## src/rtl/sys_ctrl_cmd.sv

```systemverilog
// Command-frame controller: decodes the 0xAA/0xBB/0xCC/0xDD byte protocol from UART RX,
// drives register-file and ALU strobes, and returns read/ALU result bytes to the TX FIFO.
module sys_ctrl_cmd #(
    parameter int DATA_WIDTH = 8,
    parameter int ADDR_WIDTH = 4,
    parameter int width_fun  = 4
) (
    input  logic                      REF_CLK,
    input  logic                      RST,
    input  logic [DATA_WIDTH-1:0]     RX_P_DATA,
    input  logic                      RX_D_VLD,
    output logic [ADDR_WIDTH-1:0]     Address,
    output logic                      WrEn,
    output logic                      RdEn,
    output logic [DATA_WIDTH-1:0]     WrData,
    input  logic [DATA_WIDTH-1:0]     RdData,
    input  logic                      RdData_Valid,
    output logic [width_fun-1:0]      ALU_FUN,
    output logic                      ALU_EN,
    output logic                      CLK_EN,
    input  logic [2*DATA_WIDTH-1:0]   ALU_OUT,
    input  logic                      OUT_VALID,
    input  logic                      FIFO_FULL,
    output logic [DATA_WIDTH-1:0]     FIFO_WR_DATA,
    output logic                      FIFO_WR_INC
);

    localparam logic [DATA_WIDTH-1:0] CMD_WR      = DATA_WIDTH'(8'hAA);
    localparam logic [DATA_WIDTH-1:0] CMD_RD      = DATA_WIDTH'(8'hBB);
    localparam logic [DATA_WIDTH-1:0] CMD_ALU_OP  = DATA_WIDTH'(8'hCC);
    localparam logic [DATA_WIDTH-1:0] CMD_ALU_NOP = DATA_WIDTH'(8'hDD);

    typedef enum logic [3:0] {
        IDLE,
        WR_ADDR,
        WR_DATA,
        RD_ADDR,
        RD_WAIT,
        ALU_A,
        ALU_B,
        ALU_FN,
        ALU_WAIT,
        TX_RD,
        TX_LSB,
        TX_MSB
    } state_t;

    state_t state;
    state_t state_nxt;

    logic [DATA_WIDTH-1:0]   rd_q;
    logic [2*DATA_WIDTH-1:0] alu_q;

    logic [ADDR_WIDTH-1:0]   address_nxt;
    logic                    wr_en_nxt;
    logic                    rd_en_nxt;
    logic [DATA_WIDTH-1:0]   wr_data_nxt;
    logic [width_fun-1:0]    alu_fun_nxt;
    logic                    alu_en_nxt;
    logic                    clk_en_nxt;
    logic [DATA_WIDTH-1:0]   fifo_data_nxt;
    logic                    fifo_inc_nxt;

    // State register plus the captured read / ALU results
    always_ff @(posedge REF_CLK) begin
        if (RST) begin
            state <= IDLE;
            rd_q  <= '0;
            alu_q <= '0;
        end else begin
            state <= state_nxt;
            if (state == RD_WAIT && RdData_Valid) begin
                rd_q <= RdData;
            end
            if (state == ALU_WAIT && OUT_VALID) begin
                alu_q <= ALU_OUT;
            end
        end
    end

    always_comb begin
        state_nxt = state;
        case (state)
            IDLE: begin
                if (RX_D_VLD) begin
                    case (RX_P_DATA)
                        CMD_WR:      state_nxt = WR_ADDR;
                        CMD_RD:      state_nxt = RD_ADDR;
                        CMD_ALU_OP:  state_nxt = ALU_A;
                        CMD_ALU_NOP: state_nxt = ALU_FN;
                        default:     state_nxt = IDLE;
                    endcase
                end
            end
            WR_ADDR:  if (RX_D_VLD)     state_nxt = WR_DATA;
            WR_DATA:  if (RX_D_VLD)     state_nxt = IDLE;
            RD_ADDR:  if (RX_D_VLD)     state_nxt = RD_WAIT;
            RD_WAIT:  if (RdData_Valid) state_nxt = TX_RD;
            ALU_A:    if (RX_D_VLD)     state_nxt = ALU_B;
            ALU_B:    if (RX_D_VLD)     state_nxt = ALU_FN;
            ALU_FN:   if (RX_D_VLD)     state_nxt = ALU_WAIT;
            ALU_WAIT: if (OUT_VALID)    state_nxt = TX_LSB;
            TX_RD:    if (!FIFO_FULL)   state_nxt = IDLE;
            TX_LSB:   if (!FIFO_FULL)   state_nxt = TX_MSB;
            TX_MSB:   if (!FIFO_FULL)   state_nxt = IDLE;
            default:                    state_nxt = IDLE;
        endcase
    end

    // Output logic computes next-cycle values; every output is then registered below
    always_comb begin
        address_nxt   = Address;
        wr_en_nxt     = 1'b0;
        rd_en_nxt     = 1'b0;
        wr_data_nxt   = WrData;
        alu_fun_nxt   = ALU_FUN;
        alu_en_nxt    = 1'b0;
        clk_en_nxt    = CLK_EN;
        fifo_data_nxt = FIFO_WR_DATA;
        fifo_inc_nxt  = 1'b0;
        case (state)
            WR_ADDR: begin
                if (RX_D_VLD) begin
                    address_nxt = RX_P_DATA[ADDR_WIDTH-1:0];
                end
            end
            WR_DATA: begin
                if (RX_D_VLD) begin
                    wr_en_nxt   = 1'b1;
                    wr_data_nxt = RX_P_DATA;
                end
            end
            RD_ADDR: begin
                if (RX_D_VLD) begin
                    rd_en_nxt   = 1'b1;
                    address_nxt = RX_P_DATA[ADDR_WIDTH-1:0];
                end
            end
            ALU_A: begin
                if (RX_D_VLD) begin
                    wr_en_nxt   = 1'b1;
                    address_nxt = '0;
                    wr_data_nxt = RX_P_DATA;
                end
            end
            ALU_B: begin
                if (RX_D_VLD) begin
                    wr_en_nxt   = 1'b1;
                    address_nxt = ADDR_WIDTH'(1);
                    wr_data_nxt = RX_P_DATA;
                end
            end
            ALU_FN: begin
                if (RX_D_VLD) begin
                    alu_fun_nxt = RX_P_DATA[width_fun-1:0];
                    alu_en_nxt  = 1'b1;
                    clk_en_nxt  = 1'b1;
                end
            end
            ALU_WAIT: begin
                if (OUT_VALID) begin
                    clk_en_nxt = 1'b0;
                end
            end
            TX_RD: begin
                if (!FIFO_FULL) begin
                    fifo_inc_nxt  = 1'b1;
                    fifo_data_nxt = rd_q;
                end
            end
            TX_LSB: begin
                if (!FIFO_FULL) begin
                    fifo_inc_nxt  = 1'b1;
                    fifo_data_nxt = alu_q[DATA_WIDTH-1:0];
                end
            end
            TX_MSB: begin
                if (!FIFO_FULL) begin
                    fifo_inc_nxt  = 1'b1;
                    fifo_data_nxt = alu_q[2*DATA_WIDTH-1:DATA_WIDTH];
                end
            end
            default: ;
        endcase
    end

    always_ff @(posedge REF_CLK) begin
        if (RST) begin
            Address      <= '0;
            WrEn         <= 1'b0;
            RdEn         <= 1'b0;
            WrData       <= '0;
            ALU_FUN      <= '0;
            ALU_EN       <= 1'b0;
            CLK_EN       <= 1'b0;
            FIFO_WR_DATA <= '0;
            FIFO_WR_INC  <= 1'b0;
        end else begin
            Address      <= address_nxt;
            WrEn         <= wr_en_nxt;
            RdEn         <= rd_en_nxt;
            WrData       <= wr_data_nxt;
            ALU_FUN      <= alu_fun_nxt;
            ALU_EN       <= alu_en_nxt;
            CLK_EN       <= clk_en_nxt;
            FIFO_WR_DATA <= fifo_data_nxt;
            FIFO_WR_INC  <= fifo_inc_nxt;
        end
    end

endmodule

```

## config.mk

```make
export PLATFORM = asap7
export DESIGN_NAME = sys_ctrl_cmd
export DESIGN_NICKNAME = d
export VERILOG_FILES = /design/src/rtl/sys_ctrl_cmd.sv
export SDC_FILE = /design/constraint.sdc
export NUM_CORES = 1
export LEC_CHECK = 0
export ABC_AREA = 0
export ABC_CLOCK_PERIOD_IN_PS = 860
export BUFFER_PORTS_ARGS = -buffer_cell BUFx2_ASAP7_75t_R
export CAP_MARGIN = 20
export CORE_UTILIZATION = 30
export CORNER = WC
export CTS_CLUSTER_SIZE = 28
export DETAILED_ROUTE_END_ITERATION = 10
export MAX_ROUTING_LAYER = M5
export PLACE_DENSITY_LB_ADDON = 0.05
export SLEW_MARGIN = 40
export SYNTH_ARGS = -nofsm -noshare
export SYNTH_HDL_FRONTEND = slang
export SYNTH_SLANG_ARGS = --single-unit
```

## constraint.sdc

```tcl
# times in ps, capacitances in fF
create_clock -name REF_CLK -period 860 [get_ports REF_CLK]
set_input_delay 43 -clock REF_CLK [delete_from_list [all_inputs] [get_ports REF_CLK]]
set_output_delay 43 -clock REF_CLK [all_outputs]
set_load 2 [all_outputs]
```

== Word-level counts from Yosys, hierarchy flattened ==
Index checks and enable logic that the tools add are counted.
Cells by class
  bitwise operators: 4
  muxes and demuxes: 25
  reduce and logical (&&, ||, !) cells: 20
  eq/ne operators: 29
Operators with widths (count)
  two-way mux 4 bit: 13
  one-hot mux 4 bit (11 select lines): 1
  == test 8 bit, second input constant: 4
  != test 2 bit, second input constant: 13
  two-way mux 8 bit: 3
  one-hot mux 8 bit (3 select lines): 1
  == test 4 x 3 -> 1 bit, second input constant: 4
  == test 4 bit, second input constant: 4
  one-hot mux 3 bit (4 select lines): 1
  one-hot mux 4 bit (3 select lines): 1
  OR reduction 2 bit: 6
  AND reduction 11 bit: 1
  == test 4 x 2 -> 1 bit, second input constant: 2
  AND reduction 4 bit: 2
  nonzero test 3 bit: 2
  OR reduction 3 bit: 2
  == test 4 x 1 -> 1 bit, second input constant: 1
  logical NOT 4 bit: 1
  two-way mux 1 bit: 4
  NOT 1 bit: 4
  AND reduction 2 bit: 2
  AND reduction 3 bit: 1
  logical AND 1 bit: 2
  != test 2 x 1 -> 1 bit, second input constant: 1
  other kinds (2): 2
Storage, ports and cells
  register bits: 57
  bits of input ports: 38
  logic and storage cells: 90

== Depth between registers and ports, before layout ==
Gate-level depths: netlist of the first run.
  depth after elaboration: 4
  gate-level depth with buffers: 8

== Worst setup path after synthesis of the first run ==
Ideal clock, no wire load.
  path kind: register to register
  start: reg state[1]
  end: reg WrData[6]
  path buffers: 3
  setup time: 27.3 ps
  arrival time: 363.1 ps
  data required time: 832.7 ps
  slack: 469.6 ps
  cell stages (with the launch flop): 9
  cell sequence: DFFHQNx1 > INVx2 > OR3x1 > AO21x1 > BUFx3 > BUFx4f > NAND2x1 > OA211x2 > BUFx3
Between the ends
  word-level cells in the longest chain between the ends: 3
Ends and longest elaborated chain
  start: declaration: RTL line 48  | state_t state;
  start signal: assignment: RTL line 71  | state <= state_nxt;
  == test 4 x 3 -> 1 bit / == test 4 x 2 -> 1 bit (equally long branches): RTL line 121  | case (state)
  OR reduction 3 bit (no source line) *
  AND reduction 2 bit (no source line) *
  end signal: assignment: RTL line 202  | WrData <= wr_data_nxt;
  end: declaration: RTL line 15  | output logic [DATA_WIDTH-1:0] WrData,
Every way passes the cells marked *; elsewhere a longest branch is shown, timed or not.
A chain may end at the register's enable or synchronous reset.

== Worst setup path after layout of the first run ==
  start: reg state[2]
  end: reg alu_q[11]
Between the ends
  word-level cells in the longest chain between the ends: 2
Ends and longest elaborated chain
  == test 4 bit: RTL line 75  | if (state == ALU_WAIT && OUT_VALID) begin
  logical AND 1 bit: RTL line 75
  end signal: assignment: RTL line 69  | alu_q <= '0;
  end signal: assignment: RTL line 76  | alu_q <= ALU_OUT;
  end: declaration: RTL line 52  | logic [2*DATA_WIDTH-1:0] alu_q;
Every way passes these cells.

==> results by group, run 1 <==
Status
  • Status: completed

Worst setup path
  • CP Class: reg2reg
  • CP Max Fanout: 17
  • Slowest library cell on the worst path: DFFHQNx1
  • Endpoint class of the critical path: register
  • CP required: 929 ps
  • CP Launch Type: register
  • Crit path largest cell delay: approximately 150 ps
  • Critical path arrival: ~580 ps
  • CP Cell Sequence: INVx2 -> OR4x1 -> BUFx3 -> BUFx2 -> NAND2x1 -> OA211x2
  • Reg2reg setup slack: about 350 ps

Clocking
  • TritonCTS Buffers: 9
  • H-tree depth: 3
  • Clock Sinks: 57
  • Max clock buf depth: 2
  • CTS tree: built
  • Root Buffer: BUFx4
  • Resized cells post-CTS: 0
  • Clock latency on the worst-skew pair: 89 ps
  • CTS clk-pin slew, worst paths: roughly 29 ps

Routing
  • Iter 0 DRT Violations: 100
  • Post-route ant nets: 0
  • DR vias/cell: 6.11
  • # DRC: 0
  • M4 WL: 41 µm
  • Detailed Route WL: 876 µm
  • Pre-antenna DRT Iters: 4
  • Vias: approximately 2,900
  • M2 Wirelength: roughly 390 µm
  • M3 WL post-DR: 404 µm
  • Wirelength per Cell: about 1.9 µm

Logic synthesis
  • Syn Area/Cell: around 0.12 µm²
  • Synth cell types: 27
  • Area contributors post-synth: DFFHQNx1 40%, OA211x2 14%, NAND2x1 10%, BUFx2 7.5%, INVx1 4.1%
  • Warnings from Yosys: 1
  • Synth area leader: DFFHQNx1
  • Syn nets: ~370
  • Post-synth top area share: about two fifths
  • Synthesized area: around 42 µm²
  • Sequential-to-total area share from yosys stat: 40.0%
  • Cells after synthesis: between 300 and 400
  • Flop and latch count out of synthesis: 57

Timing
  • Worst Slack Setup Final: ~350 ps
  • # setup viols final: 0
  • Setup TNS: 0 ps
  • Slew @ Worst Pin: around 180 ps
  • RSZ-0062 raised after global routing: no
  • Final Hold Viols: 0
  • Final period utilization: 59.6%
  • Slew Viols, Final: 0
  • Fmax: slightly below 2000 MHz
  • Clock Skew: about 4.7 ps
  • Slew HR: a little under half
  • Fin crit period: approximately 500 ps

GRT
  • Grt total ovfl: 0
  • Vias in the first global route: roughly 2,700
  • Gr usage total: under 10%
  • First-pass GRT wire length: approximately 1.4 mm
  • Largest net degree at the start of global routing: 49

Placement
  • Placed insts: ~430
  • Post-DP HPWL: between 600 and 700 µm
  • Dpl ws: approximately 350 ps
  • IO Port Bufs: 66
  • Placed Area: 44.4 µm²
  • GPL Wtd Cong: 0.528

Cells and area
  • Finished Layout Cells: around 470
  • Final instance area: around 48 µm²
  • # diodes: 0
  • Fraction of layout cells with a size suffix above 1: 50.1%
  • Final net count: 420
  • Area Overhead vs Synth: 15.7%

Power and ir drop
  • Pleak: between 600 and 700 nW
  • Pwr per Cell Area: 3000 nW/µm²
  • Maximum VDD drop: between 0.7 and 0.8 mV

Floorplanning
  • Chip width: 13.8 µm
  • FP Rows: 43
  • Io pins: 67
  • Chip height: 13.8 µm
  • Die area: approximately 190 µm²
  • Initial Utilization: around 31%
  • Core area: between 100 and 150 µm²

Min path
  • Min-Delay Path Class: in2reg

Run
  • MaxCap Viol Count: 0
-- synthesized netlist by cell type (all sizes together) --
cell    count
AO32        1
OA211      50
AND3        9
AND5        1
OA22        5
AND4        5
OA21        7
OA222       3
AO21       10
XNOR2       3
NOR2        8
OR4         4
AOI21       1
INV        42
OR5         2
NAND2      49
AOI211      5
OR3         4
DFFHQN     57
BUF        62
AND2        4
OAI21       1
-- path summary, 6_finish.rpt --
path,startpoint,to,cells after the start
setup / recovery,state[2]$_SDFFE_PP0P_,alu_q[11]$_SDFFE_PP0P_,6
hold / removal,RST,FIFO_WR_DATA[2]$_SDFFE_PP0P_,2
setup reg to reg,state[2]$_SDFFE_PP0P_,alu_q[11]$_SDFFE_PP0P_,6
hold reg to reg,FIFO_WR_DATA[7]$_SDFFE_PP0P_,FIFO_WR_DATA[7]$_SDFFE_PP0P_,1
-- area by class of cell --
type	count	area (µm²)
Multi-Input combinational cell	172	18.2
Timing Repair Buffer	100	7.35
Clock inverter	2	0.146
Fill cell	700	88.0
Tap cell	86	2.51
Inverter	42	1.91
Sequential cell	57	16.6
Clock buffer	14	1.37
-- where the power goes --
group	switching [mW]	internal [mW]	total, mW	leakage [nW]
Combinational	0.0122	0.0151	0.0278	460
Sequential	0.00434	0.0681	0.0726	145
Clock	0.0223	0.0213	0.0436	23.6
-- worst max-delay path: cells and delay by family (launching register included) --
kind,cells,cell delay [ps]
buffers and inverters,3,180
AO/OA/AOI/OAI,1,42
AND/OR/NAND/NOR,2,116
flip-flops,1,151
-- metal layers --
layer / global-route usage (%) / vias to the layer above / part of all wire [%]
M2: 12.9 / 1538 / 44
M4: 2.22 / 49 / 4.7
M5: 3.09 / 0 / 5.0
M3: 10.7 / 115 / 46
M7: - / - / 0
M6: - / 0 / 0
M1: - / 1190 / -
-- repair_timing --
action / CTS / global route
hold buffers: 24 / 5
setup buffers: 0 / 0
hold endpoints to repair: 24 / 5
-- cell usage in the layout, fill, tap and decap left out --
| master | instances |
|---|---|
| AND5x1 | 1 |
| NOR2x1 | 8 |
| OA222x2 | 3 |
| OA21x2 | 7 |
| BUFx4f | 2 |
| AO21x2 | 1 |
| BUFx4 | 9 |
| AND3x2 | 1 |
| BUFx2 | 99 |
| XNOR2x2 | 3 |
| OA22x2 | 5 |
| AND4x1 | 5 |
| OR5x1 | 2 |
| AO32x1 | 1 |
| OA211x2 | 50 |
| INVx2 | 3 |
| AO21x1 | 9 |
| INVx3 | 3 |
| AND2x2 | 4 |
| OAI21x1 | 1 |
| DFFHQNx1 | 57 |
| OR4x1 | 4 |
| BUFx3 | 4 |
| INVx1 | 38 |
| AOI211x1 | 5 |
| NAND2x1 | 49 |
| OR3x1 | 4 |
| AOI21x1 | 1 |
| AND3x1 | 8 |
-- registers in the layout, indices dropped and copies added (netlist names) --
signal and flops:
alu_q 16, FIFO_WR_INC 1, ALU_FUN 4, WrData 8, FIFO_WR_DATA 8, ALU_EN 1
RdEn 1, CLK_EN 1, WrEn 1, rd_q 8, state 4, Address 4
-- metrics by stage --
step / hold WS [ps] / utilization [%] / power, mW
6_report: 7.05 / 35.3 / 0.144
5_1_grt: 1.10 / 35.3 / 0.150
4_1_cts: 0.00936 / 35.1 / 0.145
3_5_place_dp: 85.0 / 32.7 / 0.101
3_3_place_gp: 86.2 / 32.4 / 0.101
2_1_floorplan: 57.5 / - / 0.0988
-- kinds of logic after synthesis --
family	share of synthesized area, %
simple gates	18.7
compound gates	23.8
flops	40.0
xor+xnor	1.16
buf+inv	16.3
Note: power is estimated with default switching activity, not from simulation.
==> run 2: changes to the inputs <==
- ABC_CLOCK_PERIOD_IN_PS: 860 -> 450
- clock period: 860 -> 450 ps (I/O delays scaled with it)
==> results by group, run 2 (synthesized netlist as in run 1, its figures left out) <==
Status
  • Status: completed

Cells and area
  • Area Overhead vs Synth: 20.6%
  • Finished Layout Cells: about 500
  • # diodes: 0
  • Largest Register: alu_q
  • Commonest non-fill, non-tap cell in the layout: BUFx2
  • Fraction of layout cells with a size suffix above 1: between 50% and 60%
  • Most frequent cells in the layout: 121 x BUFx2, 57 x DFFHQNx1, 50 x OA211x2
  • Max reg flops: 16
  • Final net count: 444
  • Final instance area: 50.1 µm²
  • Final core occ: approximately 37%

Timing
  • Slew Viols, Final: 0
  • Setup TNS: 0 ps
  • # setup viols final: 0
  • Final Hold Viols: 0
  • RSZ-0062 raised after global routing: no
  • Fmax: roughly 2500 MHz
  • Fin crit period: ~410 ps
  • WHS: about 5.3 ps
  • Final period utilization: between 90 and 100%
  • Clock Skew: around 4.8 ps
  • Slew HR: 55.1%
  • Slew @ Worst Pin: 144 ps
  • Worst Slack Setup Final: between 40 and 50 ps

Power and ir drop
  • Clock share of power: roughly a third
  • Pleak: roughly 660 nW
  • Combinational share of power: 20.8%
  • Pwr per Cell Area: approximately 5800 nW/µm²
  • Int Power: around 0.21 mW
  • Reg power frac: 46.6%
  • Psw: 0.0765 mW
  • Sw Ratio: 26.4%
  • Maximum VDD drop: ~1.8 mV
  • Total power: roughly 0.29 mW

Floorplanning
  • Initial Utilization: between 30 and 40%
  • Chip height: between 10 and 15 µm
  • Core area: between 100 and 150 µm²
  • FP Rows: 43
  • Die area: approximately 190 µm²
  • Io pins: 67
  • Chip width: between 10 and 15 µm

Clocking
  • Resized cells post-CTS: 0
  • Hold_buf cts: 35
  • CTS tree: built
  • Number of post-CTS setup repair buffers: 0
  • Clock Sinks: 57
  • Max clock buf depth: 2
  • TritonCTS Buffers: 9
  • CTS clk-pin slew, worst paths: 30 ps
  • H-tree depth: 3
  • Root Buffer: BUFx4
  • Clock latency on the worst-skew pair: slightly below 90 ps

Run
  • MaxCap Viol Count: 0

Routing
  • Wirelength per Cell: ~1.9 µm
  • Iter 0 DRT Violations: 39
  • M4 WL: 45 µm
  • # DRC: 0
  • DR vias/cell: 6.03
  • M3 WL post-DR: approximately 430 µm
  • Detailed Route WL: 921 µm
  • Vias: between 2,000 and 3,000
  • Post-route ant nets: 0
  • Pre-antenna DRT Iters: 2
  • M2 Wirelength: 399 µm

Worst setup path
  • FF-to-FF Start: state[3]$_SDFFE_PP0P_
  • Critical path arrival: between 400 and 500 ps
  • CP Launch Type: register
  • CP Max Fanout: 16
  • Reg2reg setup slack: between 40 and 50 ps
  • CP Class: reg2reg
  • Worst reg-to-reg path cell count: 5
  • Reg2reg end: alu_q[15]$_SDFFE_PP0P_
  • CP required: 519 ps
  • Endpoint class of the critical path: register

GRT
  • Largest net degree at the start of global routing: 26
  • GRT Max-Usage Layer: M2
  • Vias in the first global route: roughly 2,900
  • M3 usage in global routing: 11.5%
  • GR Util M4: approximately 2.3%
  • M2 usage: a little over an eighth
  • Grt total ovfl: 0
  • Gr usage total: 7.90%
  • First-pass GRT wire length: roughly 1.4 mm

Placement
  • GPL Wtd Cong: 0.526
  • Dpl ws: roughly 43 ps
  • Placed Area: 45.0 µm²
  • Placed insts: 434
  • IO Port Bufs: 66
  • Post-DP HPWL: between 600 and 700 µm

Min path
  • WHS Endpoint: FIFO_WR_INC$_SDFF_PP0_
  • Hold Path Depth: 4
  • Min-Delay Path Class: in2reg
  • HP Start: FIFO_FULL
==> run 2: cell types whose count changed in the layout (fill, tap and decap cells not counted), sizes merged <==
cell  change
BUF      +24
INV       -1
==> run 2: power groups by stage <==
stage	combinational, mW	sequential (mW)	clock, mW
5_1_grt	0.0637	0.135	0.101
3_5_place_dp	0.0552	0.140	0
6_report	0.0602	0.135	0.0948
4_1_cts	0.0593	0.135	0.0965
2_1_floorplan	0.0487	0.140	0
3_3_place_gp	0.0554	0.140	0
==> run 2: routing by layer <==
layer | share of wire (%) | vias to the layer above
M2 | 43 | 1590
M3 | 47 | 113
M4 | 4.9 | 52
M5 | 4.6 | 0
M1 | - | 1237
M6 | 0 | 0
M7 | 0 | -
==> run 2: critical path: stages, from the launching register on <==
cell and delay [ps]:
DFFHQNx1 112, BUFx2 66, OR4x1 91, BUFx6f 55, NAND2x1 20, OA211x2 40
==> run 2: how the worst max path moves through the flow <==
stage / start / endpoint / slack (ps) / cells past startpoint
floorplan: state[1]$_SDFFE_PP0P_ / WrData[6]$_SDFFE_PP0P_ / 60 / 8
global placement: state[3]$_SDFFE_PP0P_ / alu_q[6]$_SDFFE_PP0P_ / 37 / 5
detailed placement: state[3]$_SDFFE_PP0P_ / alu_q[7]$_SDFFE_PP0P_ / 43 / 5
CTS: state[3]$_SDFFE_PP0P_ / alu_q[15]$_SDFFE_PP0P_ / 41 / 5
global route: state[3]$_SDFFE_PP0P_ / alu_q[7]$_SDFFE_PP0P_ / 23 / 5
finish: state[3]$_SDFFE_PP0P_ / alu_q[15]$_SDFFE_PP0P_ / 42 / 5
==> run 2: area by class of cell <==
| cell class | instances | area (µm²) |
|---|---|---|
| clock buffers | 14 | 1.63 |
| clock inverters | 1 | 0.0729 |
| fillers | 706 | 86.0 |
| inverters | 42 | 1.90 |
| multi-input cells | 172 | 18.1 |
| flip-flops and latches | 57 | 16.6 |
| well taps | 86 | 2.51 |
| repair buffers | 124 | 9.21 |
